**src/rtl/cpu_pkg.sv**
```systemverilog
// Shared CPU definitions: pointer defaults and the ALU B-operand source encoding.
package cpu_pkg;

  localparam int          ADDR_W_DEF   = 16;
  localparam logic [15:0] RESET_IP_DEF = 16'h0000;
  localparam logic [15:0] RESET_DP_DEF = 16'h0000;

  typedef enum logic [1:0] {
    SRC_ZERO = 2'd0,
    SRC_B    = 2'd1,
    SRC_PL   = 2'd2,
    SRC_PH   = 2'd3
  } alu_src_e;

  // Priority decode of the active-low output enables: PL > PH > B > zero.
  function automatic alu_src_e decode_alu_src(input logic n_pl, input logic n_ph,
                                              input logic n_b);
    if (!n_pl)      return SRC_PL;
    else if (!n_ph) return SRC_PH;
    else if (!n_b)  return SRC_B;
    else            return SRC_ZERO;
  endfunction

  // True when more than one of the active-low enables is asserted.
  function automatic logic oe_conflict(input logic [3:0] n_oe);
    logic [3:0] low;
    low = ~n_oe;
    return (low & (low - 4'd1)) != 4'd0;
  endfunction

endpackage

```
**src/rtl/ptr_reg16.sv**
```systemverilog
// 16-bit pointer register: word load, per-byte load, increment with carry-out.
// Byte loads are applied after the word-load/increment choice, so they always
// modify whatever value the register is about to take.
module ptr_reg16 #(
  parameter logic [15:0] RESET_VAL = 16'h0000
) (
  input  logic        clk,
  input  logic        n_rst,
  input  logic        i_ce,
  input  logic        i_inc,
  input  logic        i_ld_word,
  input  logic [15:0] i_word,
  input  logic        i_ld_lo,
  input  logic        i_ld_hi,
  input  logic [7:0]  i_byte,
  output logic [15:0] o_q,
  output logic [15:0] o_q_inc,
  output logic        o_carry
);

  logic [15:0] r_q;
  logic [15:0] w_next;

  // Current value plus optional increment; the 17th bit is the wrap carry.
  assign {o_carry, o_q_inc} = {1'b0, r_q} + {16'd0, i_inc};
  assign o_q = r_q;

  // Next value: word load or incremented value, then byte overlays.
  always_comb begin
    w_next = i_ld_word ? i_word : o_q_inc;
    if (i_ld_lo) w_next[7:0]  = i_byte;
    if (i_ld_hi) w_next[15:8] = i_byte;
  end

  // State register with synchronous active-low reset and advance strobe.
  always_ff @(posedge clk) begin
    if (!n_rst)    r_q <= RESET_VAL;
    else if (i_ce) r_q <= w_next;
  end

endmodule

```
**src/rtl/pointer_unit.sv**
```systemverilog
// IP/DP pointer pair: drives the address bus, feeds PL/PH to the ALU B mux,
// and tracks IP wrap and ALU-select conflicts.
module pointer_unit
  import cpu_pkg::*;
#(
  parameter int          ADDR_W   = ADDR_W_DEF,
  parameter logic [15:0] RESET_IP = RESET_IP_DEF,
  parameter logic [15:0] RESET_DP = RESET_DP_DEF
) (
  input  logic              clk,
  input  logic              n_rst,
  input  logic              ce,
  input  logic              ip_inc,
  input  logic              swap_p,
  input  logic              addr_dp,
  input  logic              n_we_pl,
  input  logic              n_we_ph,
  input  logic [7:0]        di,
  input  logic              n_oe_pl_alu,
  input  logic              n_oe_ph_alu,
  input  logic              n_oe_b_alu,
  input  logic              n_oe_zero_alu,
  input  logic [7:0]        b_in,
  input  logic              clr_wrap,
  output logic [ADDR_W-1:0] addr,
  output logic [7:0]        alu_b,
  output logic [ADDR_W-1:0] ip,
  output logic [ADDR_W-1:0] dp,
  output logic              ip_wrap,
  output logic              sel_err
);

  logic [15:0] w_ip_q;
  logic [15:0] w_ip_inc;
  logic        w_ip_carry;
  logic [15:0] w_dp_q;
  logic [15:0] w_dp_inc;
  logic        w_dp_carry;
  logic        w_unused_dp;
  alu_src_e    w_src;
  logic        r_ip_wrap;
  logic        r_sel_err;

  // IP: increments, or takes the old DP on a swap (untouched by byte writes).
  ptr_reg16 #(.RESET_VAL(RESET_IP)) u_ip (
    .clk       (clk),
    .n_rst     (n_rst),
    .i_ce      (ce),
    .i_inc     (ip_inc),
    .i_ld_word (swap_p),
    .i_word    (w_dp_q),
    .i_ld_lo   (1'b0),
    .i_ld_hi   (1'b0),
    .i_byte    (8'h00),
    .o_q       (w_ip_q),
    .o_q_inc   (w_ip_inc),
    .o_carry   (w_ip_carry)
  );

  // DP: on a swap takes the already-incremented IP (return address); byte
  // writes then land on that post-swap value.
  ptr_reg16 #(.RESET_VAL(RESET_DP)) u_dp (
    .clk       (clk),
    .n_rst     (n_rst),
    .i_ce      (ce),
    .i_inc     (1'b0),
    .i_ld_word (swap_p),
    .i_word    (w_ip_inc),
    .i_ld_lo   (~n_we_pl),
    .i_ld_hi   (~n_we_ph),
    .i_byte    (di),
    .o_q       (w_dp_q),
    .o_q_inc   (w_dp_inc),
    .o_carry   (w_dp_carry)
  );

  // DP never increments, so its adder outputs carry no information.
  assign w_unused_dp = ^{w_dp_inc, w_dp_carry};

  assign ip      = w_ip_q;
  assign dp      = w_dp_q;
  assign addr    = addr_dp ? w_dp_q : w_ip_q;
  assign ip_wrap = r_ip_wrap;
  assign sel_err = r_sel_err;

  assign w_src = decode_alu_src(n_oe_pl_alu, n_oe_ph_alu, n_oe_b_alu);

  // ALU B operand mux, zero latency from the selects.
  always_comb begin
    alu_b = 8'h00;
    case (w_src)
      SRC_PL:   alu_b = w_dp_q[7:0];
      SRC_PH:   alu_b = w_dp_q[15:8];
      SRC_B:    alu_b = b_in;
      default:  alu_b = 8'h00;
    endcase
  end

  // Sticky wrap flag (set beats clear) and sticky select-conflict flag.
  always_ff @(posedge clk) begin
    if (!n_rst) begin
      r_ip_wrap <= 1'b0;
      r_sel_err <= 1'b0;
    end else if (ce) begin
      if (w_ip_carry)    r_ip_wrap <= 1'b1;
      else if (clr_wrap) r_ip_wrap <= 1'b0;
      if (oe_conflict({n_oe_pl_alu, n_oe_ph_alu, n_oe_b_alu, n_oe_zero_alu}))
        r_sel_err <= 1'b1;
    end
  end

endmodule

```
**config.mk**
```make
export PLATFORM = asap7
export DESIGN_NAME = pointer_unit
export DESIGN_NICKNAME = d
export VERILOG_FILES = /design/src/rtl/cpu_pkg.sv /design/src/rtl/ptr_reg16.sv /design/src/rtl/pointer_unit.sv
export SDC_FILE = /design/constraint.sdc
export NUM_CORES = 1
export LEC_CHECK = 0
export ABC_AREA = 0
export BUFFER_PORTS_ARGS = -buffer_cell BUFx4_ASAP7_75t_R
export CAP_MARGIN = 20
export CORE_ASPECT_RATIO = 0.75
export CORE_MARGIN = 1
export CORE_UTILIZATION = 52
export CORNER = TC
export DETAILED_ROUTE_END_ITERATION = 12
export MAX_ROUTING_LAYER = M5
export PLACE_DENSITY = 0.91
export SETUP_SLACK_MARGIN = 5.0
export SKIP_LAST_GASP = 1
export SYNTH_ARGS = -nofsm -noshare
export SYNTH_HDL_FRONTEND = slang
export SYNTH_SLANG_ARGS = --single-unit
```
**constraint.sdc**
```tcl
# times in ps, capacitances in fF
create_clock -name clk -period 280 [get_ports clk]
set_input_delay 14 -clock clk [delete_from_list [all_inputs] [get_ports clk]]
set_output_delay 14 -clock clk [all_outputs]
set_load 10 [all_outputs]
```
# [Word level (Yosys, flattened, before mapping)]
# Index checks and enable logic that the tools add are counted.
# Widths: inputs -> output; s select.
[totals] register_bits=34 input_bits=29 out_inout_bits=58 word_cells=31
[classes] addsub=2 eq_ne=5 muxes=11 bitwise_logic=2 n_reduce_logical=6
[op_table] operator="$mux 16" n=3
[op_table] operator="$pmux 8 s3" n=1
[op_table] operator="$add 16x1->17" n=1
[op_table] operator="$mux 8" n=2
[op_table] operator="$reduce_and 2->1" n=4
[op_table] operator="$and 4x4->4" n=1
[op_table] operator="$eq 2x2->1 const B" n=2
[op_table] operator="$mux 2" n=2
[op_table] operator="$ne 2x2->1 const B" n=2
[op_table] operator="$not 4->4" n=1
[op_table] operator="$reduce_bool 4->1" n=1
[op_table] operator="$sub 4x1->4 const B" n=1
[op_table] operator="$mux 1" n=3
[op_table] operator="$eq 2x1->1 const B" n=1
[op_table] operator="$reduce_bool 2->1" n=1

# [Logic depth before layout (Yosys ltp)]
# Gate-level depths: netlist (run 1).
[depth] word_depth=5 mapped_depth=7 depth_no_buf=5

# [Cells and area by module]
# Synthesis (run 1) repeated with hierarchy kept, for this count alone.
[hier_totals] cells_unflattened=428 area_unflattened_um2=47.895
[modules_own_cells] module="ptr_reg16" n_inst=2 cells_per_inst=170 area_each_um2=19.318
[modules_own_cells] module="pointer_unit" n_inst=1 cells_per_inst=88 area_each_um2=9.258

# [Least setup slack after synthesis (run 1)]
# No wires, ideal clock.
[synth_timing] path_kind="register -> register" startpoint="register u_ip.r_q[4] (netlist: u_ip.o_q[4])" endpoint="register u_ip.r_q[15] (netlist: u_ip.o_q[15])" t_arrival_ps=280.6 path_slack_ps=-18.6 stages_incl_launch_ff=6 n_path_buf=0 path_cell_list="DFFHQNx1 > INVx1 > AND3x1 > AND3x1 > AND5x1 > OR4x1"
[synth_between] elab_chain_len=2
[synth_lines] item="start, declared" line="ptr_reg16.sv:21" rtl="logic [15:0] r_q;"
[synth_lines] item="start signal, assigned" line="ptr_reg16.sv:38" rtl="else if (i_ce) r_q <= w_next;"
[synth_lines] item="$add 16x1->17" line="ptr_reg16.sv:25" rtl="assign {o_carry, o_q_inc} = {1'b0, r_q} + {16'd0, i_inc};"
[synth_lines] item="$mux 16" line="ptr_reg16.sv:30" rtl="w_next = i_ld_word ? i_word : o_q_inc;"
# No other way between the ends.
# A chain may end at the register's enable or synchronous reset.

# [Worst setup path in the final report (run 1)]
[layout_timing] startpoint="register u_ip.r_q[3] (netlist: u_ip.o_q[3])" endpoint="register u_ip.r_q[13] (netlist: u_ip.o_q[13])"
# The elaborated chain is that of the path after synthesis.

==> summary.txt, run 1 <==
Outcome
  – Outcome: completed

Setup path
  – CP dominant cell by count: OR3x1
  – CP peak stage delay: about 62 ps
  – Setup CP Type: reg -> reg
  – CP max stage cell: OR5x1
  – Critical path peak fanout: 9
  – Crit path buffers/inverters: 0
  – Crit path cell chain: OR3x1, OR3x1, OR5x1, NAND2x1, AO21x1
  – Worst setup SP type: flip-flop
  – Crit. End Element: flip-flop
  – CP arrival: 300 ps
  – CP top delay family: simple AND/OR/NAND/NOR gates
  – Req. time, crit path: 322 ps

Cells and area
  – Layout cell share with drive strength beyond 1: 0.444
  – Most common cell after layout, fill and taps aside: BUFx4
  – Diode count: 0
  – Layout Utilization: 0.680
  – Layout net count: 475
  – Area Growth Syn to Fin: 24.5%
  – Most frequent cells in the layout: BUFx4, OA21x2, INVx1, NAND2x1, DFFHQNx1

Route
  – First-pass iteration count of the detailed router: 4
  – Detailed-route wire length: approximately 1100 um
  – Residual DRC count: 0
  – DRT M2 WL: 419 um
  – Vias post-DR: about 3800
  – Initial DRC Count: 67
  – DR WL M4: roughly 180 um
  – Via/cell ratio: about 7.6
  – DRT antenna net count: 0
  – M3 Routed Length: 481 um
  – Average routed wire per standard cell: about 2.2 um

Timing
  – Final WS setup: about 22 ps
  – RSZ-0062 raised after global routing: false
  – Final hold violation count: 0
  – Final setup TNS: 0 ps
  – Tightest Pin Transition: 82.2 ps
  – Clock skew: about 4.7 ps
  – Max Fclk: 3880 MHz
  – Relative slew slack: 0.743
  – Post-layout min period: between 200 and 300 ps
  – Final cycle utilization of the critical path: 0.921
  – Slew Viols, Final: 0
  – Final setup fails: 0

GRT
  – Gr ovfl total: 0
  – First-pass GRT wire length: between 1500 and 2000 um
  – Vias in the first global route: roughly 3400
  – Largest net degree at the start of global routing: 41
  – GRT Total Usage: 0.149

Synth
  – Syn avg cell area: between 0.1 and 0.15 sq um
  – Synth unique cells: 33
  – Synth Instances: between 300 and 400
  – Flops & latches, synth: 34
  – Synth warn: 1
  – Syn nets: 396
  – Post-synthesis cell area: a little over 40 sq um
  – Post-synthesis sequential area ratio: 0.245

Clock network
  – Postcts setup bufs: 0
  – CTS root buf: BUFx2
  – Clk buf depth: 2
  – Hold_buf cts: 0
  – CTS Sinks: 34
  – CTS Buf Count: 5
  – Later-pin clock latency in the skew report: roughly 53 ps
  – Worst-path clk slew: between 30 and 40 ps
  – Post-CTS Resized: 0
  – Htree depth: 2
  – TritonCTS clock tree: done

Power
  – Logic pwr share: 0.455
  – Worst vdd ir: between 0.003 and 0.004 V
  – Net Sw Power: roughly 0.18 mW
  – Static leakage: 48.6 nW
  – PD cells: 8660 nW/um^2
  – Part of the power in registers: 0.380
  – Internal power: around 0.26 mW
  – Clock Power Share: 0.165
  – Sw frac: 0.412

Place
  – DP HPWL: approximately 860 um
  – Placer Congestion: 0.668
  – Port buffer count: 86
  – Setup WS pre-CTS: ~23 ps

Worst hold path
  – Class of the worst hold path: in -> reg

Die
  – Height of the die: 9.64 um
  – Top Ports: between 80 and 90
  – Rows: 27
  – Die W: between 10 and 15 um
  – Initial Util: 0.546
  – Die area: 117 sq um
  – Core area: ~74 sq um

Run
  – Max Cap Viol: 0
[per-layer routing]
metal	global-route usage	up-vias	share of wire
M2	0.285	1960	0.38
M1	-	1423	-
M6	-	0	0
M4	0.0406	47	0.16
M7	-	-	0
M5	0.0254	0	0.030
M3	0.207	390	0.43
[worst paths after layout]
check	start	end	slack, ps	depth (start not counted)
worst min register to register	sel_err$_SDFFE_PN0P_	sel_err$_SDFFE_PN0P_	68	2
worst max register to register	u_ip.o_q[3]$_SDFFE_PN0P_	u_ip.o_q[13]$_SDFFE_PN0P_	22	5
worst min-delay path	n_oe_b_alu	sel_err$_SDFFE_PN0P_	1	3
worst max-delay path	u_ip.o_q[3]$_SDFFE_PN0P_	u_ip.o_q[13]$_SDFFE_PN0P_	22	5
[cell type report]
type                       instances  area [sq um]
tap                               54          1.57
sequential                        34          9.91
fill                             416          23.7
inverter                          44          2.01
timing repair buffer             102          10.2
multi-input combinational        259          26.2
clock buffer                       7         0.510
[state kept, by name, indices dropped and copies added (netlist names)]
name      flops
sel_err       1
u_ip.o_q     16
u_dp.o_q     16
ip_wrap       1
[per-stage QoR]
| step | power, mW | hold slack, ps | area, sq um | instances |
|---|---|---|---|---|
| after floorplan | 0.316 | 24.3 | 40.5 | 367 |
| after global placement | 0.367 | 61.8 | 49.8 | 493 |
| after detailed placement | 0.369 | 63.1 | 49.8 | 493 |
| after CTS | 0.434 | 2.26 | 50.3 | 500 |
| after global routing | 0.445 | 0.213 | 50.3 | 500 |
| final | 0.436 | 1.42 | 50.3 | 500 |
[cell usage after synthesis (all sizes together)]
cell type,instances,share of area
INV,44,0.049
AOI21,11,0.032
AO31,2,0.012
OR3,19,0.041
AO22,1,0.0032
DFFHQN,34,0.25
NOR3,1,0.0040
AND4,9,0.023
AND3,31,0.067
AND2,14,0.030
MAJ,1,0.0032
AOI211,2,0.0087
BUF,30,0.059
OA211,18,0.052
OAI22,1,0.0036
XNOR2,9,0.037
AO221,1,0.0036
OR4,10,0.026
AO32,4,0.012
NOR2,10,0.022
AO21,30,0.065
OA21,42,0.11
AND5,2,0.0058
OR5,1,0.0029
NAND2,39,0.084
NAND3,1,0.0040
[tightest hold or removal path, cell delays in order]
cell	delay (ps)
BUFx4	20
AOI211x1	15
OA21x2	23
[power by group through the flow]
stage / logic, mW / registers, mW / clock network (mW)
after floorplan: 0.147 / 0.169 / 0
after global routing: 0.204 / 0.166 / 0.0750
after detailed placement: 0.198 / 0.171 / 0
final: 0.198 / 0.166 / 0.0721
after CTS: 0.198 / 0.165 / 0.0708
after global placement: 0.196 / 0.171 / 0
[logic make-up after synthesis]
group / count (synthesis) / synth area share
XOR/XNOR: 9 / 0.0371
adder cells (fa/ha/maj): 1 / 0.00325
AND/OR/NAND/NOR: 137 / 0.309
AO/OA/AOI/OAI: 112 / 0.297
flip-flops: 34 / 0.245
buffers and inverters: 74 / 0.108
Note: power is estimated with default switching activity, not from simulation.
==> run 2, diff against run 1 <==
Settings changed: CTS_BUF_LIST from default to BUFx4_ASAP7_75t_R BUFx8_ASAP7_75t_R BUFx16f_ASAP7_75t_R.
==> run 2 against run 1 <==
Effect of this change:
- die area did not move
- critical endpoint unchanged
- sequential cell count did not move
- design area rose by 0.41%
- critical path type unchanged
- largest power group unchanged
==> summary.txt, run 2 (same netlist as run 1, synthesis figures left out) <==
Setup path
  – Worst setup SP type: flip-flop (unchanged)
  – Crit path cell chain: OR3x1, OR3x1, OR5x1, NAND2x1, AO21x1 (unchanged)
  – Worst R2R Start: u_ip.o_q[3]$_SDFFE_PN0P_ (unchanged)
  – R2R setup slack: 24 ps (was 22 ps)
  – CP arrival: 300 ps (about the same)
  – Critical path peak fanout: 9 (unchanged)
  – Crit. End Element: flip-flop (unchanged)
  – Reg2reg path depth: 5 (unchanged)
  – Req. time, crit path: 324 ps (was 322 ps)
  – CP peak stage delay: 62 ps (about the same)
  – CP max stage cell: OR5x1 (unchanged)
  – RR Endpoint: u_ip.o_q[13]$_SDFFE_PN0P_ (unchanged)
  – Crit path buffers/inverters: 0 (unchanged)
  – Setup CP Type: reg -> reg (unchanged)
  – CP dominant cell by count: OR3x1 (unchanged)
  – CP top delay family: simple AND/OR/NAND/NOR gates (unchanged)

GRT
  – GRT Total Usage: 0.150 (was 0.149)
  – Largest net degree at the start of global routing: 41 (unchanged)
  – First-pass GRT wire length: 1720 um (was 1710 um)
  – Gr ovfl total: 0 (unchanged)
  – Vias in the first global route: 3439 (was 3449)

Clock network
  – CTS root buf: BUFx4 (was BUFx2)
  – CTS Sinks: 34 (unchanged)
  – Postcts setup bufs: 0 (unchanged)
  – Htree depth: 2 (unchanged)
  – Worst-path clk slew: 21 ps (was 32 ps)
  – Later-pin clock latency in the skew report: 54 ps (was 53 ps)
  – CTS Buf Count: 5 (unchanged)
  – Hold_buf cts: 0 (unchanged)
  – Clk buf depth: 2 (unchanged)
  – Post-CTS Resized: 0 (unchanged)
  – TritonCTS clock tree: done (unchanged)

Power
  – PD cells: 9020 nW/um^2 (was 8660 nW/um^2)
  – Static leakage: 48.9 nW (was 48.6 nW)
  – Worst vdd ir: 0.00353 V (was 0.00336 V)

Worst hold path
  – Hold endpoint: sel_err$_SDFFE_PN0P_ (unchanged)
  – Hold Path Stages: 3 (unchanged)
  – Hold_sp: n_oe_b_alu (unchanged)
  – Class of the worst hold path: in -> reg (unchanged)

Route
  – M3 Routed Length: 489 um (was 481 um)
  – Detailed-route wire length: 1120 um (about the same)
  – Via/cell ratio: 7.58 (was 7.64)
  – Average routed wire per standard cell: 2.24 um (was 2.23 um)
  – Top Metal Used: M5 (unchanged)
  – DR WL M4: 170 um (was 181 um)
  – Vias post-DR: 3789 (was 3820)
  – First-pass iteration count of the detailed router: 4 (unchanged)
  – Residual DRC count: 0 (unchanged)
  – DRT antenna net count: 0 (unchanged)
  – DRT M2 WL: 426 um (was 419 um)
  – Initial DRC Count: 108 (was 67)

Timing
  – Post-layout min period: 256 ps (was 258 ps)
  – Final hold violation count: 0 (unchanged)
  – Final setup TNS: 0 ps (unchanged)
  – RSZ-0062 raised after global routing: false (unchanged)
  – Final cycle utilization of the critical path: 0.915 (was 0.921)
  – Max Fclk: 3900 MHz (was 3880 MHz)
  – Relative slew slack: 0.746 (was 0.743)
  – Clock skew: 2.92 ps (was 4.67 ps)
  – Slew Viols, Final: 0 (unchanged)
  – Final setup fails: 0 (unchanged)
  – Tightest Pin Transition: 81.3 ps (was 82.2 ps)

Die
  – Core area: 74.0 sq um (unchanged)
  – Die area: 117 sq um (unchanged)
  – Initial Util: 0.546 (unchanged)
  – Rows: 27 (unchanged)
  – Height of the die: 9.64 um (unchanged)
  – Die W: 12.2 um (unchanged)
  – Top Ports: 87 (unchanged)

Cells and area
  – Most frequent cells in the layout: BUFx4, OA21x2, INVx1, NAND2x1, DFFHQNx1 (unchanged)
  – Most common cell after layout, fill and taps aside: BUFx4 (unchanged)
  – Area Growth Syn to Fin: 25.0% (was 24.5%)
  – Layout net count: 475 (unchanged)
  – Final cell count without fillers: 500 (unchanged)
  – Diode count: 0 (unchanged)
  – Layout cell share with drive strength beyond 1: 0.444 (unchanged)

Place
  – Placer Congestion: 0.668 (unchanged)
  – Placed cell count: 493 (unchanged)
  – Port buffer count: 86 (unchanged)
  – DP HPWL: 858 um (unchanged)

Outcome
  – Outcome: completed (unchanged)

Run
  – Max Cap Viol: 0 (unchanged)
run 2: cell count changes in the layout (fill, tap and decap cells not counted):
cell,change
BUFx2,-7
BUFx4,+7
run 2: routing by layer:
layer,up-vias,track usage
M6,0,-
M3,387,0.209
M5,0,0.0232
M1,1423,-
M7,-,-
M4,48,0.0375
M2,1931,0.291
run 2: worst max-delay path by stage:
| stage | startpoint | end | slack (ps) | cells past startpoint |
|---|---|---|---|---|
| 2_1_floorplan | u_ip.o_q[0]$_SDFFE_PN0P_ | u_ip.o_q[15]$_SDFFE_PN0P_ | 6 | 5 |
| 3_3_place_gp | u_ip.o_q[3]$_SDFFE_PN0P_ | u_ip.o_q[13]$_SDFFE_PN0P_ | 29 | 5 |
| 3_5_place_dp | u_ip.o_q[3]$_SDFFE_PN0P_ | u_ip.o_q[13]$_SDFFE_PN0P_ | 23 | 5 |
| 4_1_cts | u_ip.o_q[3]$_SDFFE_PN0P_ | u_ip.o_q[13]$_SDFFE_PN0P_ | 26 | 5 |
| 5_1_grt | u_ip.o_q[3]$_SDFFE_PN0P_ | u_dp.o_q[13]$_SDFFE_PN0P_ | 18 | 5 |
| 6_report | u_ip.o_q[3]$_SDFFE_PN0P_ | u_ip.o_q[13]$_SDFFE_PN0P_ | 24 | 5 |
run 2: through the flow:
stage / power [mW] / utilization / area, sq um / worst slack [ps] / hold slack (ps)
2_1_floorplan: 0.316 / - / 40.5 / 6.49 / 24.3
3_3_place_gp: 0.367 / 0.673 / 49.8 / 28.6 / 61.8
3_5_place_dp: 0.369 / 0.673 / 49.8 / 23.4 / 63.1
4_1_cts: 0.455 / 0.683 / 50.5 / 25.6 / 3.32
5_1_grt: 0.465 / 0.683 / 50.5 / 17.9 / 2.91
6_report: 0.456 / 0.683 / 50.5 / 23.7 / 3.59
run 2: power by group:
group          switching (mW)  internal [mW]
Clock                  0.0466         0.0449
Sequential             0.0120          0.154
Combinational           0.121         0.0775
run 2: final cells by class:
class                      instances  area, sq um
clock buffer                       7        0.714
fill                             413         23.5
inverter                          44         2.01
multi-input combinational        259         26.2
sequential                        34         9.91
tap                               54         1.57
timing repair buffer             102         10.2
run 2: worst min-delay path, delay by kind of cell:
kind | cells | cell delay [ps]
AO/OA/AOI/OAI | 2 | 38
buffers and inverters | 1 | 20
==> run 3, diff against run 2 <==
Settings changed: CORE_ASPECT_RATIO 0.75 to 1.25.
==> run 3 against run 2 <==
Effect of this change:
- clock-buffer cell count is the same
- core utilization shrank 1.2 points
- sequential share of layout area shrank 0.20 points
- worst hold slack lost 1.8 ps
- critical path depth is the same
- sequential power is essentially flat
- via count shrank 1.5%
- maximum frequency shrank 0.53%
- design area grew 1.0%
- setup slack lost 1.4 ps
- die area shrank 0.13%
- clock skew shrank 0.43 ps
- largest power group unchanged
==> summary.txt, run 3 (same netlist as run 1, synthesis figures left out) <==
Setup path
  – CP max stage cell: OR5x1 (unchanged)
  – Critical path endpoint: u_ip.o_q[13]$_SDFFE_PN0P_ (unchanged)
  – R2R setup slack: 22 ps (was 24 ps)
  – Crit. End Element: flip-flop (unchanged)
  – Reg2reg path depth: 5 (unchanged)
  – CP arrival: 301 ps (was 300 ps)
  – CP dominant cell by count: OR3x1 (unchanged)
  – Critical Path Start: u_ip.o_q[3]$_SDFFE_PN0P_ (unchanged)
  – Worst R2R Start: u_ip.o_q[3]$_SDFFE_PN0P_ (unchanged)
  – Critical path peak fanout: 9 (unchanged)
  – CP peak stage delay: 62 ps (about the same)
  – Req. time, crit path: 323 ps (was 324 ps)
  – Crit path cell chain: OR3x1, OR3x1, OR5x1, NAND2x1, AO21x1 (unchanged)
  – RR Endpoint: u_ip.o_q[13]$_SDFFE_PN0P_ (unchanged)
  – Setup CP Type: reg -> reg (unchanged)
  – Worst setup SP type: flip-flop (unchanged)

Clock network
  – Clk buf depth: 2 (unchanged)
  – Worst-path clk slew: 20 ps (was 21 ps)
  – TritonCTS clock tree: done (unchanged)
  – Later-pin clock latency in the skew report: 54 ps (about the same)
  – CTS root buf: BUFx4 (unchanged)
  – Htree depth: 2 (unchanged)
  – CTS Buf Count: 5 (unchanged)
  – Postcts setup bufs: 0 (unchanged)
  – CTS Sinks: 34 (unchanged)
  – Hold_buf cts: 0 (unchanged)
  – Post-CTS Resized: 0 (unchanged)

Power
  – PD cells: 8900 nW/um^2 (was 9020 nW/um^2)
  – Worst vdd ir: 0.00267 V (was 0.00353 V)
  – Final Total Pwr: 0.454 mW (was 0.456 mW)
  – Static leakage: 48.9 nW (unchanged)

Timing
  – Max Fclk: 3880 MHz (was 3900 MHz)
  – Final hold violation count: 0 (unchanged)
  – Slew Viols, Final: 0 (unchanged)
  – Final setup TNS: 0 ps (unchanged)
  – Relative slew slack: 0.721 (was 0.746)
  – Clock skew: 2.50 ps (was 2.92 ps)
  – Post-layout min period: 258 ps (was 256 ps)
  – Tightest Pin Transition: 89.1 ps (was 81.3 ps)
  – RSZ-0062 raised after global routing: false (unchanged)
  – Final setup fails: 0 (unchanged)
  – Final cycle utilization of the critical path: 0.920 (was 0.915)

Place
  – Placer Congestion: 0.647 (was 0.668)
  – Port buffer count: 86 (unchanged)
  – DP HPWL: 843 um (was 858 um)

Route
  – DRT antenna net count: 0 (unchanged)
  – Residual DRC count: 0 (unchanged)
  – Detailed-route wire length: 1090 um (was 1120 um)
  – Initial DRC Count: 49 (was 108)
  – Average routed wire per standard cell: 2.10 um (was 2.24 um)
  – Via/cell ratio: 7.21 (was 7.58)
  – Vias post-DR: 3733 (was 3789)
  – First-pass iteration count of the detailed router: 6 (was 4)

Cells and area
  – Most frequent cells in the layout: BUFx4, OA21x2, INVx1, NAND2x1, DFFHQNx1 (unchanged)
  – Layout cell share with drive strength beyond 1: 0.444 (unchanged)
  – Area Growth Syn to Fin: 26.3% (was 25.0%)
  – Layout net count: 475 (unchanged)
  – Diode count: 0 (unchanged)
  – Most common cell after layout, fill and taps aside: BUFx4 (unchanged)

Worst hold path
  – Class of the worst hold path: in -> reg (unchanged)

Outcome
  – Outcome: completed (unchanged)

Die
  – Rows: 36 (was 27)
  – Initial Util: 0.531 (was 0.546)
  – Top Ports: 87 (unchanged)
  – Core area: 76.1 sq um (was 74.0 sq um)
  – Die W: 9.89 um (was 12.2 um)
  – Die area: 117 sq um (about the same)
  – Height of the die: 11.9 um (was 9.64 um)

GRT
  – Gr ovfl total: 0 (unchanged)
  – Largest net degree at the start of global routing: 41 (unchanged)
  – Vias in the first global route: 3562 (was 3439)
  – GRT Total Usage: 0.149 (was 0.150)
  – First-pass GRT wire length: 1710 um (was 1720 um)

Run
  – Max Cap Viol: 0 (unchanged)
-- run 3: cell counts in the layout (fill, tap and decap cells not counted) --
Identical to the previous run, type by type.
-- run 3: worst min path at each step --
stage                          endpoint  startpoint  slack (ps)  cells past startpoint
2_1_floorplan  u_ip.o_q[9]$_SDFFE_PN0P_       n_rst          24                      2
3_3_place_gp       sel_err$_SDFFE_PN0P_  n_oe_b_alu          61                      3
3_5_place_dp       sel_err$_SDFFE_PN0P_  n_oe_b_alu          62                      3
4_1_cts            sel_err$_SDFFE_PN0P_  n_oe_b_alu           1                      3
5_1_grt            sel_err$_SDFFE_PN0P_  n_oe_b_alu           1                      3
6_report           sel_err$_SDFFE_PN0P_  n_oe_b_alu           2                      3
-- run 3: worst max-delay path: cells and delay by family (launching register included) --
kind	cells	cell delay [ps]
DFF	1	55
and+or+nand+nor	4	170
AOI/OAI and AO/OA	1	20
-- run 3: where the power goes --
part / switching, mW / internal, mW
sequential: 0.0117 / 0.154
combinational: 0.121 / 0.0775
clock: 0.0456 / 0.0449
total: 0.178 / 0.277
-- run 3: final cells by class --
| cell class | instances | area, sq um |
|---|---|---|
| well taps | 72 | 2.10 |
| multi-input cells | 259 | 26.2 |
| fillers | 410 | 25.0 |
| inverters | 44 | 2.01 |
| clock buffers | 7 | 0.714 |
| flip-flops and latches | 34 | 9.91 |
| repair buffers | 102 | 10.2 |
-- run 3: per-layer routing --
metal	GRT usage	vias up	routed length (um)
M7	-	-	0
M1	-	1422	-
M4	0.0287	48	109
M6	-	0	0
M2	0.237	1947	360
M5	0.0349	0	47
M3	0.250	316	571
-- run 3: metrics by stage --
step / worst slack (ps) / utilization / std cells / hold slack (ps) / area, sq um
floorplan: 6.49 / - / 367 / 24.3 / 40.5
global placement: 27.3 / 0.662 / 511 / 61.2 / 50.4
detailed placement: 22.0 / 0.662 / 511 / 61.7 / 50.4
CTS: 24.9 / 0.671 / 518 / 1.28 / 51.1
global route: 15.0 / 0.671 / 518 / 1.03 / 51.1
finish: 22.3 / 0.671 / 518 / 1.75 / 51.1
